### config.mk
export PLATFORM = asap7
export DESIGN_NAME = interrupt_controller
export DESIGN_NICKNAME = d
export VERILOG_FILES = /design/src/rtl/interrupt_controller.sv
export SDC_FILE = /design/constraint.sdc
export NUM_CORES = 1
export LEC_CHECK = 0
export ABC_CLOCK_PERIOD_IN_PS = 290
export BUFFER_PORTS_ARGS = -buffer_cell BUFx3_ASAP7_75t_R
export CAP_MARGIN = 15
export CORE_MARGIN = 2.5
export CORE_UTILIZATION = 45
export CORNER = TC
export DETAILED_ROUTE_END_ITERATION = 7
export PLACE_DENSITY = 0.79
export SETUP_SLACK_MARGIN = 15.0
export SYNTH_ARGS = -nofsm -noshare
export SYNTH_HDL_FRONTEND = slang
export SYNTH_SLANG_ARGS = --single-unit
### constraint.sdc
# times in ps, capacitances in fF
create_clock -name clk -period 290 [get_ports clk]
set_clock_uncertainty 15 [all_clocks]
set_input_delay 14.5 -clock clk [delete_from_list [all_inputs] [get_ports clk]]
set_output_delay 14.5 -clock clk [all_outputs]
set_load 10 [all_outputs]
### src/rtl/interrupt_controller.sv
// rtl/interrupt_controller.sv - edge-captured, masked, fixed-priority interrupt issuer with done/timeout handshake
//
// Ports:
//   clk       - single clock, all state updates on the rising edge
//   reset     - synchronous active-low reset
//   irq_req   - level requests from peripherals; bit 0 has the highest priority
//   int_done  - processor finished interrupt entry (WB-stage flag); only looked at in ASSERT/WAIT_DONE
//   cfg_we    - configuration write strobe
//   cfg_data  - [NUM_SRC-1:0] enable mask, [15] clear all pending, [14] clear err
//   int_line  - registered interrupt line to the processor (the "int" output; that name is a reserved word)
//   int_id    - index of the last granted source, zero-extended to 16 bits
//   busy      - 1 whenever the FSM is not in IDLE
//   err       - sticky timeout flag
module interrupt_controller #(
    parameter int NUM_SRC   = 4,
    parameter int PULSE_LEN = 2,
    parameter int TIMEOUT   = 64
) (
    input  logic               clk,
    input  logic               reset,
    input  logic [NUM_SRC-1:0] irq_req,
    input  logic               int_done,
    input  logic               cfg_we,
    input  logic [15:0]        cfg_data,
    output logic               int_line,
    output logic [15:0]        int_id,
    output logic               busy,
    output logic               err
);

    localparam int PW = $clog2(PULSE_LEN + 1);
    localparam int TW = $clog2(TIMEOUT + 1);

    typedef enum logic [1:0] {
        IDLE      = 2'd0,
        ASSERT    = 2'd1,
        WAIT_DONE = 2'd2,
        GAP       = 2'd3
    } state_t;

    state_t             state;
    logic [NUM_SRC-1:0] irq_prev;
    logic [NUM_SRC-1:0] pending;
    logic [NUM_SRC-1:0] enable;
    logic [PW-1:0]      pulse_cnt;
    logic [TW-1:0]      tmo_cnt;
    logic               done_seen;

    logic [NUM_SRC-1:0] rise;
    logic [NUM_SRC-1:0] req;
    logic [NUM_SRC-1:0] grant_oh;
    logic [NUM_SRC-1:0] pending_next;
    logic               grant_valid;
    logic [15:0]        grant_id;
    logic               cfg_unused;

    // Configuration bits between the mask and the command bits carry no meaning.
    assign cfg_unused = &{1'b0, cfg_data[13:NUM_SRC]};

    assign rise = irq_req & ~irq_prev;
    assign req  = pending & enable;

    // Lowest set index wins: scan from the top so the last hit is the lowest.
    always_comb begin
        grant_valid = 1'b0;
        grant_id    = '0;
        grant_oh    = '0;
        for (int i = NUM_SRC - 1; i >= 0; i--) begin
            if (req[i]) begin
                grant_valid = 1'b1;
                grant_id    = 16'(i);
                grant_oh    = '0;
                grant_oh[i] = 1'b1;
            end
        end
    end

    // Clears first, then a same-cycle rise re-sets its bit (set wins).
    always_comb begin
        pending_next = pending;
        if (cfg_we && cfg_data[15]) begin
            pending_next = '0;
        end
        if (state == IDLE && grant_valid) begin
            pending_next = pending_next & ~grant_oh;
        end
        pending_next = pending_next | rise;
    end

    always_ff @(posedge clk) begin
        if (!reset) begin
            state     <= IDLE;
            irq_prev  <= irq_req;   // levels held through reset must not look like a rise
            pending   <= '0;
            enable    <= '0;
            pulse_cnt <= '0;
            tmo_cnt   <= '0;
            done_seen <= 1'b0;
            int_line  <= 1'b0;
            int_id    <= '0;
            busy      <= 1'b0;
            err       <= 1'b0;
        end else begin
            irq_prev <= irq_req;
            pending  <= pending_next;

            if (cfg_we) begin
                enable <= cfg_data[NUM_SRC-1:0];
                if (cfg_data[14]) begin
                    err <= 1'b0;
                end
            end

            case (state)
                IDLE: begin
                    if (grant_valid) begin
                        state     <= ASSERT;
                        int_line  <= 1'b1;
                        int_id    <= grant_id;
                        busy      <= 1'b1;
                        pulse_cnt <= '0;
                        done_seen <= 1'b0;
                    end
                end
                ASSERT: begin
                    if (pulse_cnt == PW'(PULSE_LEN - 1)) begin
                        int_line  <= 1'b0;
                        tmo_cnt   <= '0;
                        done_seen <= 1'b0;
                        state     <= (done_seen || int_done) ? GAP : WAIT_DONE;
                    end else begin
                        pulse_cnt <= pulse_cnt + 1'b1;
                        done_seen <= done_seen | int_done;
                    end
                end
                WAIT_DONE: begin
                    if (int_done) begin
                        state <= GAP;
                    end else if (tmo_cnt == TW'(TIMEOUT - 1)) begin
                        // A timeout on the same edge as a software clear still reports.
                        err   <= 1'b1;
                        state <= GAP;
                    end else begin
                        tmo_cnt <= tmo_cnt + 1'b1;
                    end
                end
                GAP: begin
                    state <= IDLE;
                    busy  <= 1'b0;
                end
                default: begin
                    state    <= IDLE;
                    int_line <= 1'b0;
                    busy     <= 1'b0;
                end
            endcase
        end
    end

endmodule

==> results of run 1 <==
-- final cells by class --
cell class	count	area, um2	area share
multi-input cells	94	10.3	0.390
flip-flops and latches	29	8.46	0.319
repair buffers	52	4.11	0.155
well taps	48	1.40	0.0528
inverters	22	0.977	0.0368
tie cells	14	0.612	0.0231
clock buffers	7	0.554	0.0209
clock inverters	1	0.0729	0.00275
-- per-layer routing --
metal  up-vias  global-route usage  share of wire
M7           -                   0              0
M1         664                   -              -
M5           0              0.0145          0.056
M4          26              0.0171          0.087
M3          96              0.0800           0.48
M2         856              0.0801           0.37
M6           0                   0              0
-- worst max-delay path: stages, from the launching register on --
cell and delay (ps):
DFFHQNx1 81, INVx2 33, OR3x1 58, AO221x1 41, AOI221x1 16
-- flip-flops by register name, summed over array words and instances, names as in the netlist --
register,count
busy,1
done_seen,1
enable,4
err,1
int_id,2
int_line,1
irq_prev,4
pending,4
pulse_cnt,2
state,2
tmo_cnt,7
-- kinds of logic (layout without fill, tap and decap cells) --
kind of cell,after synthesis,after routing,synth area share
buffers and inverters,41,82,0.113
other,1,14,0.00206
DFF,29,29,0.398
AOI/OAI and AO/OA,50,50,0.285
and+or+nand+nor,44,44,0.202
-- worst min-delay path by stage --
stage | start | endpoint | slack, ps | cells after the start
2_1_floorplan | irq_req[0] | irq_prev[0] | -11 | 0
3_3_place_gp | irq_req[1] | irq_prev[1] | 5 | 1
4_1_cts | reset | state[1] | 1 | 3
3_5_place_dp | irq_req[1] | irq_prev[1] | 5 | 1
6_report | cfg_data[14] | err | 3 | 5
5_1_grt | cfg_data[14] | err | 2 | 5
-- per-stage QoR --
step	area [um2]	total power, mW	cells	utilization	hold WS, ps
after floorplan	21.8	0.206	178	-	-11.1
after global placement	23.7	0.212	229	0.538	4.55
after detailed placement	23.7	0.213	229	0.538	4.62
after CTS	26.5	0.286	267	0.602	1.49
after global routing	26.5	0.293	267	0.602	1.58
final	26.5	0.285	267	0.602	2.87
-- where the power goes --
group | switching (mW) | leakage [nW] | internal [mW]
clock | 0.0410 | 0.622 | 0.0285
sequential | 0.00869 | 6.48 | 0.128
combinational | 0.0472 | 15.9 | 0.0314
total | 0.0969 | 23.0 | 0.188
-- what timing repair did --
| action | 4_1_cts | 5_1_grt |
|---|---|---|
| setup buffers | 0 | 0 |
| endpoints found under the hold margin | 23 | 0 |
| hold buffers | 30 | 0 |
-- cell usage in the layout, fill, tap and decap left out, types with 4 or more instances in the layout --
master     n
TIELOx1   14
AND2x2     6
DFFHQNx1  29
BUFx3     22
OA211x2   12
AO21x1     5
AND4x1     4
INVx1     21
OR5x1      4
BUFx2     36
AND3x1     4
OA21x2    13
NAND2x1    7
NOR2x1     5
AOI21x1    4
OR3x1      6
==> results_dict.tcl, run 1 <==
set metrics [dict create \
    status "complete, no violations" \
    nNetsFinal 242 \
    ios 43 \
    grtUsageTotal 0.0396 \
    hpwl_um 341 \
    cp_max_fo 10 \
    clock_path_buffers 2 \
    rr_worst_depth 4 \
    p_leak_nw 23.0 \
    diodes 0 \
    synth_area_leader_cell "DFFHQNx1" \
    drcViolationCount 0 \
    rows 24 \
    area_growth_pct 24.9 \
    cts-buffers-inserted 5 \
    worstSetupStartpointType "register" \
    critical_path_class "reg2reg" \
    cp-end-kind "register" \
    rsz0062_at_grt "false" \
    endpoint "tmo_cnt[3]" \
    viasPerCell 6.15 \
    yosys_warnings 1 \
    die_h_um 11.9 \
    syn_inst 165 \
    wl_um 449 \
    ys_types 32 \
    clk_pin_slew_worst_paths_ps 29 \
    seq_area_frac_synth 0.398 \
    grt_max_degree 24 \
    cp_data_arrival_time_ps 281 \
    r2r-end "tmo_cnt[3]" \
    synth-seq-cells 29 \
    regToRegSetupSlack_ps 30 \
    syn_avg_cell_area_um2 0.129 \
    finalCriticalPeriod_ps 260 \
    start_util 0.481 \
    synthesis.area_um2 21.2 \
    clock_latency_ps 50 \
    final_antenna_net_count 0 \
    yosys-top-cells-count "DFFHQNx1, INVx1, BUFx2" \
    initialDrtViolationCount 86 \
    cts-resized-gates 0 \
    grt_pass1_wl_um 710 \
    cap_viol_max_count 0 \
    port_buffers 18 \
    layout-drive-gt1-share 0.457 \
    hold_path.class "in2reg" \
    max_slew_margin 0.790 \
    cp-startpoint "state[0]" \
    ys.flop_type "DFFHQNx1" \
    powerDensity_nw_per_um2 10800 \
    place_congestion 0.530 \
    crit_required_ps 311 \
    synth_top_cell_area_share 0.398 \
    hold_violations 0 \
    die_w_um 11.9 \
    wirelength_m2_um 166 \
    yosys-top-cells-area "DFFHQNx1, OA211x2, OA21x2, BUFx2, INVx1" \
    setup_viol 0 \
    dr.pass1.iters 3 \
    grt_pass1_vias 1496 \
    finalSetupTns_ps 0 \
    final.fill_count 238 \
    yosysMostFrequentCell "DFFHQNx1" \
    post_drt_wl_per_cell_um 1.68 \
    cts_tree "done" \
    coreArea_um2 44.1 \
    fmax_ghz 3.85 \
    ir_drop_uv 2330 \
    via_count 1642 \
    dr_wl_m4_um 39 \
    worst_slack_ps 30.1 \
    htree_num_levels 2 \
    dieArea_um2 141 \
    async_flop_share 0 \
    m3_length_um 217 \
    dp_slack_ps 33.8 \
    clockRootBuffer "BUFx2" \
    r2r_start "state[0]" \
    worst_pin_slew_ps 67.4 \
    finalCritPeriodShare 0.896 \
    cts_sinks 29 \
    overflow 0 \
    drv_slew 0 \
]
Note: power is estimated with default switching activity, not from simulation.
==> inputs of run 2 (changes only) <==
--- a/config.mk
+++ b/config.mk
@@ -8,7 +8,7 @@
 export ABC_CLOCK_PERIOD_IN_PS = 290
 export BUFFER_PORTS_ARGS = -buffer_cell BUFx3_ASAP7_75t_R
 export CAP_MARGIN = 15
-export CORE_MARGIN = 2.5
+export CORE_MARGIN = 1
 export CORE_UTILIZATION = 45
 export CORNER = TC
 export DETAILED_ROUTE_END_ITERATION = 7
==> results_dict.tcl, run 2 (same netlist as run 1, synthesis figures left out) <==
set metrics [dict create \
    cts-buffers-inserted 5 \
    htree_num_levels 2 \
    critical_path_class "reg2reg" \
    cp-end-kind "register" \
    diodes 0 \
    stdcell_count 269 \
    cap_viol_max_count 0 \
    status "complete, no violations" \
    cts_setup_buffers 0 \
    finalSetupTns_ps 0 \
    viasPerCell 6.01 \
    hold_path.startpoint "cfg_data[14]" \
    layout_commonest_cell "BUFx2" \
    grt_pass1_wl_um 666 \
    path_depth 4 \
    clockRootBuffer "BUFx2" \
    use_m2 0.137 \
    hold_path.class "in2reg" \
    m3_usage 0.132 \
    max_slew_margin 0.788 \
    drcViolationCount 0 \
    dieArea_um2 78.6 \
    grtUsageTotal 0.0670 \
    ios 43 \
    wirelength_m2_um 153 \
    clock_path_buffers 2 \
    grt_pass1_vias 1547 \
    powerDensity_nw_per_um2 11400 \
    finalCriticalPeriod_ps 257 \
    cp_top_family "simple AND/OR/NAND/NOR gates" \
    ir_drop_uv 2350 \
    busiest_layer "M2" \
    hold_violations 0 \
    cp_data_arrival_time_ps 281 \
    cts_sinks 29 \
    worstSetupStartpointType "register" \
    post_drt_wl_per_cell_um 1.48 \
    cts_tree "done" \
    dp.cells 231 \
    final_antenna_net_count 0 \
    area_growth_pct 26.2 \
    hold_path_depth 5 \
    clock_latency_ps 51 \
    cp_num_buf_inv 0 \
    top_register "tmo_cnt" \
    setup_viol 0 \
    rr_worst_depth 4 \
    cp_max_fo 6 \
    initialDrtViolationCount 33 \
    coreArea_um2 45.9 \
    via_count 1617 \
    p_leak_nw 23.4 \
    drv_slew 0 \
    finalCritPeriodShare 0.886 \
    layout-drive-gt1-share 0.457 \
    clk_pin_slew_worst_paths_ps 28 \
    cts-resized-gates 0 \
    overflow 0 \
    cp-startpoint "tmo_cnt[3]" \
    rsz0062_at_grt "false" \
    largest_reg_flops 7 \
    wl_um 398 \
    grt_max_degree 24 \
    crit_required_ps 314 \
    start_util 0.462 \
    r2r_start "tmo_cnt[3]" \
    die_w_um 8.87 \
    nNetsFinal 242 \
    worst_pin_slew_ps 67.8 \
    port_buffers 18 \
    dr_wl_m4_um 35 \
    mostFrequentLayoutCells "BUFx2, DFFHQNx1, BUFx3" \
    hpwl_um 269 \
    slowest_stage "DFFHQNx1" \
    place_congestion 0.493 \
    critical_path.max_stage_delay_ps 63 \
    rows 25 \
    dr.pass1.iters 3 \
    use_m4 0.0243 \
    cp_cell_sequence "OR4x2, OR5x1, OAI21x1, OA211x2" \
    fmax_ghz 3.89 \
    m3_length_um 188 \
    die_h_um 8.87 \
]
## run 2: where the power goes
group	internal, mW	total, mW	switching (mW)
combinational	0.0314	0.0781	0.0467
clock	0.0495	0.0913	0.0418
sequential	0.128	0.137	0.00846
## run 2: what timing repair did
action,in CTS,in global routing
endpoints found under the hold margin,22,0
endpoints found under the setup margin,0,0
hold buffers,30,0
## run 2: worst register-to-register path, delay by kind of cell, from the launching register on
| kind | cells | stage delay (ps) |
|---|---|---|
| simple gates | 2 | 123 |
| compound gates | 2 | 44 |
| flops | 1 | 63 |
## run 2: area by class of cell
class	count	area, um2
clock buffer	8	0.846
multi-input combinational	94	10.3
tie	14	0.612
tap	50	1.46
inverter	22	0.977
timing repair buffer	52	4.11
sequential	29	8.46
fill	247	19.1
## run 2: routing by layer
layer	vias to the layer above	share of wire
M1	664	-
M6	0	0
M4	25	0.088
M5	0	0.053
M2	842	0.38
M3	86	0.47
M7	-	0
## run 2: final timing paths
kind | slack, ps | endpoint
worst max register to register | 33 | tmo_cnt[6]
worst max-delay path | 33 | tmo_cnt[6]
worst min register to register | 51 | tmo_cnt[3]
worst min-delay path | 1 | err
## run 2: per-stage QoR
stage | total power, mW | setup slack [ps] | hold slack, ps | area (um2) | util
floorplan | 0.206 | 31.9 | -11.1 | 21.8 | -
detailed placement | 0.212 | 35.1 | 4.45 | 23.8 | 0.517
CTS | 0.306 | 32.9 | 0.639 | 26.8 | 0.583
global placement | 0.212 | 33.8 | 4.51 | 23.8 | 0.517
global route | 0.314 | 26.7 | 1.85 | 26.8 | 0.583
finish | 0.306 | 32.9 | 0.989 | 26.8 | 0.583
==> inputs of run 3 (changes only) <==
--- a/config.mk
+++ b/config.mk
@@ -5,14 +5,15 @@
 export SDC_FILE = /design/constraint.sdc
 export NUM_CORES = 1
 export LEC_CHECK = 0
-export ABC_CLOCK_PERIOD_IN_PS = 290
+export ABC_AREA = 1
+export ABC_CLOCK_PERIOD_IN_PS = 260
 export BUFFER_PORTS_ARGS = -buffer_cell BUFx3_ASAP7_75t_R
 export CAP_MARGIN = 15
 export CORE_MARGIN = 1
-export CORE_UTILIZATION = 45
+export CORE_UTILIZATION = 54
 export CORNER = TC
 export DETAILED_ROUTE_END_ITERATION = 7
-export PLACE_DENSITY = 0.79
+export PLACE_DENSITY = 0.9
 export SETUP_SLACK_MARGIN = 15.0
 export SYNTH_ARGS = -nofsm -noshare
 export SYNTH_HDL_FRONTEND = slang
==> constraint.sdc (replaced) <==
# times in ps, capacitances in fF
create_clock -name clk -period 260 [get_ports clk]
set_clock_uncertainty 15 [all_clocks]
set_input_delay 13 -clock clk [delete_from_list [all_inputs] [get_ports clk]]
set_output_delay 13 -clock clk [all_outputs]
set_load 10 [all_outputs]
==> results_dict.tcl, run 3 <==
set metrics [dict create \
    status "complete, no violations" \
    pwr-share-seq 0.397 \
    wirelength_m2_um 166 \
    synth_area_leader_cell "DFFHQNx1" \
    yosys_warnings 1 \
    start_util 0.561 \
    clockPowerShare 0.302 \
    drv_slew 0 \
    coreArea_um2 42.7 \
    rows 24 \
    grt_pass1_wl_um 685 \
    critical_path.max_stage_delay_ps 71 \
    swShare 0.333 \
    drcViolationCount 0 \
    r2r-end "tmo_cnt[6]" \
    die_h_um 8.66 \
    syn_avg_cell_area_um2 0.122 \
    overflow 0 \
    slowest_stage "DFFHQNx1" \
    die_w_um 8.66 \
    cap_viol_max_count 0 \
    synthAdderAreaFrac 0 \
    endpoint "tmo_cnt[6]" \
    htree_num_levels 2 \
    worst_pin_slew_ps 83.6 \
    rr_worst_depth 7 \
    area_growth_pct 30.3 \
    synth_comb_area_leader "compound AO/OA/AOI/OAI gates" \
    ir_drop_uv 2670 \
    r2r_start "state[0]" \
    clock_path_buffers 2 \
    post_drt_wl_per_cell_um 1.31 \
    max_slew_margin 0.739 \
    dieArea_um2 75.0 \
    finalSetupTns_ps 0 \
    dp_slack_ps 18.6 \
    worstSetupStartpointType "register" \
    yosys-top-cells-count "INVx1, DFFHQNx1, AOI21x1, NAND2x1, OA21x2" \
    cp-startpoint "state[0]" \
    ys.flop_type "DFFHQNx1" \
    wl_um 420 \
    critical_path_class "reg2reg" \
    top_register "tmo_cnt" \
    combPwrFrac 0.301 \
    finalCriticalPeriod_ps 240 \
    largest_reg_flops 7 \
    cp_cell_sequence "INVx4, NOR2x2, NAND2x2, OA21x2, BUFx3, OAI21x1, AOI21x1" \
    clock_latency_ps 52 \
    p_int_mw 0.256 \
    p_switching_mw 0.128 \
    nNetsFinal 296 \
    hold_path.class "in2reg" \
    port_buffers 18 \
    finalCritPeriodShare 0.923 \
    powerDensity_nw_per_um2 12300 \
    regToRegSetupSlack_ps 20 \
    async_flop_share 0 \
    final.fill_count 213 \
    syn_inst 197 \
    place_congestion 0.496 \
    via_count 1765 \
    mostFrequentLayoutCells "BUFx2, BUFx3, INVx1" \
    yosysMostFrequentCell "INVx1" \
    yosys-top-cells-area "DFFHQNx1, AOI21x1, OA21x2, NAND2x1, OAI21x1" \
    clockRootBuffer "BUFx2" \
    ios 43 \
    dr_wl_m4_um 33 \
    synthesis.area_um2 23.9 \
    setup_viol 0 \
    final_antenna_net_count 0 \
    initialDrtViolationCount 13 \
    place_area_um2 26.6 \
    hpwl_um 279 \
    synth-seq-cells 29 \
    hold_violations 0 \
    synth_top_cell_area_share 0.353 \
    cp_data_arrival_time_ps 260 \
    diodes 0 \
    rsz0062_at_grt "true" \
    grt_pass1_vias 1690 \
    layout_commonest_cell "BUFx2" \
    viasPerCell 5.50 \
    final_cell_area_um2 31.2 \
    cts-buffers-inserted 5 \
    layout-drive-gt1-share 0.454 \
    finalCoreUtilization 0.731 \
    synthXorXnorAreaFrac 0.00670 \
    seq_area_frac_synth 0.353 \
    p_leak_nw 28.9 \
    fmax_ghz 4.17 \
    cp_num_buf_inv 2 \
    ys_types 27 \
    grtUsageTotal 0.0714 \
    path_depth 7 \
    cts_sinks 29 \
    cp_top_family "flip-flops" \
    synth_compound_area_frac 0.286 \
    yosys.area_share.simple 0.222 \
    crit_required_ps 280 \
    grt_max_degree 15 \
    worst_slack_ps 20.0 \
    m3_length_um 201 \
    dr.pass1.iters 3 \
    cts_tree "done" \
    cp-end-kind "register" \
    cp_max_fo 6 \
    clk_pin_slew_worst_paths_ps 32 \
]
-- run 3: changes by cell type after synthesis, sizes merged, moves of 9 or more --
cell   before  now
AOI21       4   20
INV        22   32
NAND2       7   23
NOR2        5   18
OA211      12    1
OAI21       3   12
-- run 3: worst min path at each step --
stage	start	endpoint	slack, ps	cells after the start
global route	cfg_data[15]	pending[1]	0.1	5
detailed placement	irq_req[2]	irq_prev[2]	3	1
CTS	int_done	done_seen	0.5	5
global placement	irq_req[2]	irq_prev[2]	3	1
finish	cfg_data[15]	pending[1]	4	5
floorplan	irq_req[0]	irq_prev[0]	-13	0
-- run 3: area by class of cell --
type / count / area, um2 / area share
clock inverters: 1 / 0.0729 / 0.00234
multi-input cells: 116 / 12.3 / 0.396
tie cells: 14 / 0.612 / 0.0196
flip-flops and latches: 29 / 8.47 / 0.272
repair buffers: 74 / 5.92 / 0.190
well taps: 48 / 1.40 / 0.0449
inverters: 32 / 1.46 / 0.0468
clock buffers: 7 / 0.919 / 0.0295
-- run 3: logic make-up (layout without fill, tap and decap cells) --
logic type	count (synthesis)	after routing
AOI/OAI and AO/OA	61	61
and+or+nand+nor	54	54
buffers and inverters	51	114
DFF	29	29
other	1	14
xor gates and xnor gates	1	1
-- run 3: per-layer routing --
metal / share of wire / global-route usage
M7: 0 / 0
M6: 0 / 0
M5: 0.045 / 0.0314
M4: 0.079 / 0.0332
M3: 0.48 / 0.139
M2: 0.40 / 0.144
-- run 3: power by group through the flow --
| stage | Clock, mW | Combinational (mW) | Sequential, mW |
|---|---|---|---|
| 2_1_floorplan | 0 | 0.0897 | 0.158 |
| 3_3_place_gp | 0 | 0.0962 | 0.158 |
| 3_5_place_dp | 0 | 0.0968 | 0.159 |
| 4_1_cts | 0.117 | 0.109 | 0.153 |
| 5_1_grt | 0.121 | 0.120 | 0.153 |
| 6_report | 0.116 | 0.116 | 0.152 |
-- run 3: what timing repair did --
action | 4_1_cts | 5_1_grt
pin swaps | 0 | 2
endpoints found under the hold margin | 20 | 2
gates resized for setup | 0 | 0
setup endpoints to repair | 1 | 11
hold buffers | 40 | 2
setup buffers | 1 | 4
cloned | 0 | 0
-- run 3: metrics by stage --
step	hold WS (ps)	cells	total power [mW]
after global routing	0.146	321	0.394
final	3.67	321	0.384
after detailed placement	2.89	266	0.255
after global placement	2.90	266	0.255
after CTS	0.479	315	0.379
after floorplan	-12.6	210	0.248
-- run 3: worst min-delay path, delay by kind of cell --
family                 cells  cell delay (ps)
buffers and inverters      2               31
AND/OR/NAND/NOR            1               18
AO/OA/AOI/OAI              2               27
